[config.mk]
export PLATFORM = asap7
export DESIGN_NAME = y_demux4_router
export DESIGN_NICKNAME = d
export VERILOG_FILES = /design/src/rtl/y_demux_pkg.sv /design/src/rtl/y_demux4_router_y_out_slot.sv /design/src/rtl/y_demux4_router.sv
export SDC_FILE = /design/constraint.sdc
export NUM_CORES = 1
export LEC_CHECK = 0
export BUFFER_PORTS_ARGS = -buffer_cell BUFx2_ASAP7_75t_R
export CAP_MARGIN = 20
export CELL_PAD_IN_SITES_DETAIL_PLACEMENT = 1
export CELL_PAD_IN_SITES_GLOBAL_PLACEMENT = 1
export CORE_ASPECT_RATIO = 1.75
export CORE_MARGIN = 2
export CORE_UTILIZATION = 38
export CORNER = BC
export DETAILED_ROUTE_END_ITERATION = 8
export PLACE_DENSITY_LB_ADDON = 0.12
export RECOVER_POWER = 100
export SYNTH_ARGS = -nofsm -noshare
export SYNTH_HDL_FRONTEND = slang
export SYNTH_HIERARCHICAL = 1
export SYNTH_MINIMUM_KEEP_SIZE = 0
export SYNTH_SLANG_ARGS = --single-unit
[constraint.sdc]
# times in ps, capacitances in fF
create_clock -name clk -period 320 [get_ports clk]
set_input_delay 16 -clock clk [delete_from_list [all_inputs] [get_ports clk]]
set_output_delay 16 -clock clk [all_outputs]
set_load 1 [all_outputs]
[src/rtl/y_demux_pkg.sv]
// Shared constants and types for the y_demux4_router slice.
package y_demux_pkg;
  localparam int NUM_LANES = 4;
  localparam int SEL_W     = 2;
  localparam int CNT_W     = 16;

  typedef logic [SEL_W-1:0] lane_sel_t;
endpackage

[src/rtl/y_demux4_router_y_out_slot.sv]
// One-entry valid/ready holding slot for a single router lane.
// Optional handshake counter is enabled by macro Y_DEMUX_COUNT_EN.
module y_out_slot #(
  parameter int SIZE  = 32,
  parameter int CNT_W = 16
) (
  input  logic            clk,
  input  logic            reset,
  input  logic            load,
  input  logic [SIZE-1:0] din,
  input  logic            ready,
  output logic            valid,
  output logic [SIZE-1:0] data
`ifdef Y_DEMUX_COUNT_EN
  ,output logic [CNT_W-1:0] cnt
`endif
);

  // A load on the same edge as a drain wins, so a streaming lane never bubbles.
  always_ff @(posedge clk) begin
    if (reset) begin
      valid <= 1'b0;
      data  <= '0;
    end else if (load) begin
      valid <= 1'b1;
      data  <= din;
    end else if (valid && ready) begin
      valid <= 1'b0;
    end
  end

`ifdef Y_DEMUX_COUNT_EN
  always_ff @(posedge clk) begin
    if (reset) begin
      cnt <= '0;
    end else if (valid && ready) begin
      cnt <= cnt + 1'b1;
    end
  end
`endif

endmodule

[src/rtl/y_demux4_router.sv]
// Registered 1-to-4 valid/ready demultiplexer with a holding slot per lane.
// Define Y_DEMUX_COUNT_EN to add per-lane sink handshake counters (port cnt).
module y_demux4_router
  import y_demux_pkg::*;
#(
  parameter int SIZE = 32
) (
  input  logic                      clk,
  input  logic                      reset,
  input  logic                      in_valid,
  output logic                      in_ready,
  input  logic [SIZE-1:0]           in_data,
  input  lane_sel_t                 in_sel,
  output logic [NUM_LANES-1:0]      out_valid,
  input  logic [NUM_LANES-1:0]      out_ready,
  output logic [NUM_LANES*SIZE-1:0] out_data
`ifdef Y_DEMUX_COUNT_EN
  ,output logic [NUM_LANES*CNT_W-1:0] cnt
`endif
);

  logic                 accept;
  logic [NUM_LANES-1:0] load;

  // Only the targeted lane can stall the source.
  always_comb begin
    in_ready = !reset && (!out_valid[in_sel] || out_ready[in_sel]);
    accept   = in_valid && in_ready;
    load     = '0;
    load[in_sel] = accept;
  end

  for (genvar i = 0; i < NUM_LANES; i++) begin : g_lane
    y_out_slot #(
      .SIZE  (SIZE),
      .CNT_W (CNT_W)
    ) u_slot (
      .clk   (clk),
      .reset (reset),
      .load  (load[i]),
      .din   (in_data),
      .ready (out_ready[i]),
      .valid (out_valid[i]),
      .data  (out_data[i*SIZE +: SIZE])
`ifdef Y_DEMUX_COUNT_EN
      ,.cnt  (cnt[i*CNT_W +: CNT_W])
`endif
    );
  end

endmodule

==> results of run 1 <==
state kept, by name (all words and copies together), names as in the netlist:
signal               cells
g_lane.u_slot/valid      4
g_lane.u_slot/data     128
cells by family after synthesis:
logic type | count (synthesis) | synth area share
and+or+nand+nor | 273 | 0.2764
AOI/OAI and AO/OA | 134 | 0.1568
buffers and inverters | 183 | 0.1255
DFF | 132 | 0.4413
timing repair:
item,CTS,global route
hold buffers,77,0
hold endpoints to repair,132,0
setup buffers,0,0
worst reg2reg max path: stages (launching register included):
cell      delay (ps)
DFFHQNx1          41
INVx1             14
NAND2x1           13
AND4x1            91
BUFx2             57
AND2x2            22
OA21x2            16
path summary, 6_finish.rpt:
path	from	cells past startpoint	slack [ps]	end
min	in_data[21]	5	9	g_lane[2].u_slot/data[21]
max reg2reg	g_lane[3].u_slot/valid	6	57	g_lane[3].u_slot/data[1]
max	g_lane[3].u_slot/valid	6	57	g_lane[3].u_slot/data[1]
min reg2reg	g_lane[0].u_slot/data[31]	2	49	g_lane[0].u_slot/data[31]
power breakdown:
group	switching [mW]	internal [mW]
logic	0.0639	0.0665
clock network	0.260	0.411
registers	0.0103	0.644
cell type report:
type	instances	area, um^2
fill	1653	113.5
sequential	132	38.49
multi-input combinational	407	37.76
timing repair buffer	259	19.10
inverter	143	6.284
clock buffer	26	4.709
tap	146	4.257
clock inverter	6	0.4666
routing by layer:
metal  vias up  global-route usage
M7           -                   0
M5           0             0.02504
M2        3247              0.1371
M3         274              0.1661
M1        2620                   -
M4          91             0.04610
M6           0                   0
cell usage in the layout (no fill, tap or decap), drive strengths merged:
cell type,count
DFFHQN,132
NOR2,133
AND2,129
AND3,2
OA21,134
NAND2,2
OR4,2
INV,149
BUF,285
AND4,5
==> flow_summary.ini, run 1 <==
[critical_path]
end_kind = flop
path_delay_family = simple AND/OR/NAND/NOR gates
critical_path_arrival_ps = 315
critical_path_class = flop to flop
worstPathCellList = INVx1 > NAND2x1 > AND4x1 > BUFx2 > AND2x2 > OA21x2
cp_data_required_time_ps = 373
startpoint_type = flop
crit_buf_inv = 2
cp_slowest_cell = AND4x1
cp_max_fo = 30
crit_path_max_incr_delay_ps = 91

[placed_design]
post_dp_cell_area_um2 = 100.5
dp_slack_ps = 101.2
io_buffers = 173
dpl.hpwl_um = 1745
dp_cells = 1010
gp_congestion = 0.5481

[final_layout]
fin_util = 0.4946
antenna_cells = 0
design_area_um2 = 111.1
nets = 1001
drive_above_1_share = 0.5745
instances_no_fill = 1119
area_growth_pct = 27.33

[floorplan]
start_util = 0.3884
core_um2 = 224.6
io_pins = 174
fp.dieW_um = 15.45
dieArea_um2 = 371.5
rows = 73
die_y_um = 24.04

[routing]
drtAntennaViolNets = 0
via_count = 6232
wl_m2_um = 836
wl_m4_um = 229
firstDrtPassIters = 2
vias_per_cell = 5.569
avgRoutedWirePerCell_um = 2.070
routed.top_layer = M5
routed_wl_um = 2316
drc = 0
wl_m3_um = 1154
drt_iter0_markers = 70

[job]
max_cap_violations = 0

[power]
p_leak_nw = 74.84
total_power_mw = 1.457
vdd_drop_max_uv = 4004
power_density_mw_per_mm2 = 13110

[sta]
post-route-period-util = 0.8206
fin_ws_ps = 57.40
drv_slew = 0
hold_violations = 0
setup_viol = 0
worst_pin_slew_ps = 195.6
rsz0062_at_grt = false
skew_ps = 3.774
slew_headroom = 0.3889
holdWs_ps = 8.739
fin_crit_ps = 262.6
fmax_mhz = 3808
tns_ps = 0

[cts]
cts_num_sinks = 132
cts_tree = built
cts_root_buf = BUFx4
cts_inserted_buffers = 17
clock_path_buffers = 2
cts_resized = 0
cts_htree_levels = 4
clk_pin_slew_ps = 12
insertion_delay_ps = 62

[grt]
grt_max_degree = 36
grt_overflow = 0
grt_pass1_vias = 6632
grtUsageTotal = 0.07698
grt_pass1_wl_um = 3613

[synth]
syn_nets = 763
netlist_area_um2 = 87.23
async_flop_share = 0
synth_seq_area_share = 0.4413
syn_area_per_cell_um2 = 0.1208
synth.ff_latch_count = 132
yosys_warnings = 36
syn_inst = 722
synth_commonest_cells = INVx1, OA21x2, NOR2x1
synth.most_common_cell = INVx1
netlist.area_leader.share = 0.4413
ys_types = 14
ys.flop_type = DFFHQNx1
synth_top_cell_by_area = DFFHQNx1
synth_area_leaders = DFFHQNx1, OA21x2, NOR2x1, AND2x2, INVx1

[outcome]
status = finished, final reports clean

[hold_path]
hold_path_class = input port to flop
(Power assumes the default switching activity.)
==> inputs of run 2 (changes only) <==
CORE_UTILIZATION = 37   (was 38)
clock period = 210 ps   (was 320 ps; I/O delays follow)
==> run 2 against run 1 <==
Sequential power increased by 52%. Total power rose by 50%. Non-clock buffer count is 11 higher. Clock skew is 0.21 ps higher. Cell count grew 0.98%. Clock-buffer cell count rose by 2. Critical endpoint is now g_lane[0].u_slot/data[6]. Largest cell class unchanged. Largest power group is now sequential cells.
==> flow_summary.ini, run 2 (same netlist as run 1, synthesis figures left out) <==
[outcome]
status = finished, final reports clean

[cts]
cts_num_sinks = 132
cts_htree_levels = 4
cts_setup_buffers = 0
insertion_delay_ps = 62
cts_root_buf = BUFx4
cts_inserted_buffers = 17
cts_tree = built
clk_pin_slew_ps = 11
clock_path_buffers = 2

[placed_design]
io_buffers = 173
gp_congestion = 0.5699
post_dp_cell_area_um2 = 101.1
dpl.hpwl_um = 1778

[power]
vdd_drop_max_uv = 4760
p_leak_nw = 75.52
power_density_mw_per_mm2 = 19540

[final_layout]
area_growth_pct = 28.30
top_register = g_lane.u_slot/data
nets = 1012
antenna_cells = 0
multiInputGateArea_um2 = 37.79
largest_reg_flops = 128
design_area_um2 = 111.9
mostFrequentLayoutCells = BUFx2, INVx1, OA21x2
drive_above_1_share = 0.5804
final_common_cell = BUFx2
reg_top3 = g_lane.u_slot/data: 128 flops, g_lane.u_slot/valid: 4 flops
fillerInstances = 1692
register_area_um2 = 38.49

[sta]
rsz0062_at_grt = false
skew_ps = 3.983
slew_headroom = 0.6824
setup_viol = 0
tns_ps = 0
drv_slew = 0
fmax_mhz = 5025
hold_violations = 0
post-route-period-util = 0.9476
fin_crit_ps = 199.0
worst_pin_slew_ps = 101.6

[critical_path]
startpoint_type = flop
critical_path_class = flop to flop
end_kind = flop
critical_path_arrival_ps = 251
cp_max_fo = 33
r2r_slack_ps = 11
cp_data_required_time_ps = 262

[routing]
drc = 0
wl_m3_um = 1160
drtAntennaViolNets = 0
wl_m4_um = 237
vias_per_cell = 5.550
wl_m2_um = 857
routed_wl_um = 2335
avgRoutedWirePerCell_um = 2.066
drt_iter0_markers = 77
via_count = 6272
firstDrtPassIters = 4

[job]
max_cap_violations = 0

[floorplan]
core_um2 = 229.8
rows = 74
dieArea_um2 = 379.4
fp.dieW_um = 15.61
io_pins = 174
die_y_um = 24.31
start_util = 0.3796

[grt]
grt_overflow = 0
grt_pass1_vias = 6608
grtUsageTotal = 0.07527
grt_max_degree = 40
grt_pass1_wl_um = 3567

[hold_path]
hold_path_class = input port to flop
## run 2: cell types whose count changed in the layout (fill, tap and decap cells not counted)
cell    before  now
AND4x1       3    1
INVx3        5    2
AND4x2       2    4
BUFx4f       1    3
BUFx6f       3    4
INVx5        1    0
BUFx12       4    3
BUFx3        0    9
BUFx2      260  262
## run 2: timing repair
action	4_1_cts	5_1_grt
endpoints found under the hold margin	132	4
resized for setup	0	0
endpoints found under the setup margin	0	0
hold buffers	80	3
## run 2: cell type report
cell class                      instances  area share
Sequential cell                       132      0.3439
Inverter                              143     0.05615
Timing Repair Buffer                  270      0.1797
Tap cell                              148     0.03856
Clock inverter                          2    0.001303
Clock buffer                           28     0.04273
Multi-Input combinational cell        407      0.3377
## run 2: final timing paths
path	to	cells past startpoint	startpoint
setup / recovery	g_lane[0].u_slot/data[6]	7	g_lane[0].u_slot/valid
hold / removal	g_lane[0].u_slot/data[17]	5	in_data[17]
setup reg to reg	g_lane[0].u_slot/data[6]	7	g_lane[0].u_slot/valid
hold reg to reg	g_lane[0].u_slot/data[19]	2	g_lane[0].u_slot/data[19]
## run 2: worst max-delay path, stage by stage, from the launching register on
cell	delay, ps
DFFHQNx1	41
INVx1	10
INVx1	9
OA21x2	16
AND3x2	22
BUFx3	28
AND2x2	23
OA21x2	15
## run 2: per-stage QoR
stage,hold WS [ps],setup WS (ps),cells,power [mW],utilization
after floorplan,20.20,40.08,722,1.136,-
after global placement,34.25,31.93,1017,1.196,0.4401
after detailed placement,34.15,29.92,1017,1.199,0.4401
after CTS,0.4617,16.37,1127,2.202,0.4869
after global routing,0.6445,4.950,1130,2.244,0.4870
final,3.937,11.00,1130,2.187,0.4870
## run 2: per-layer routing
metal,vias up,part of all wire,track usage
M1,2640,-,-
M2,3275,0.37,0.1379
M3,271,0.50,0.1608
M4,86,0.10,0.04561
M5,0,0.034,0.02187
M6,0,0,0
M7,-,0,0
## run 2: power by group
group / total (mW) / internal (mW) / switching (mW)
registers: 0.997 / 0.982 / 0.0157
logic: 0.202 / 0.104 / 0.0986
clock network: 0.987 / 0.614 / 0.374
total: 2.19 / 1.70 / 0.488
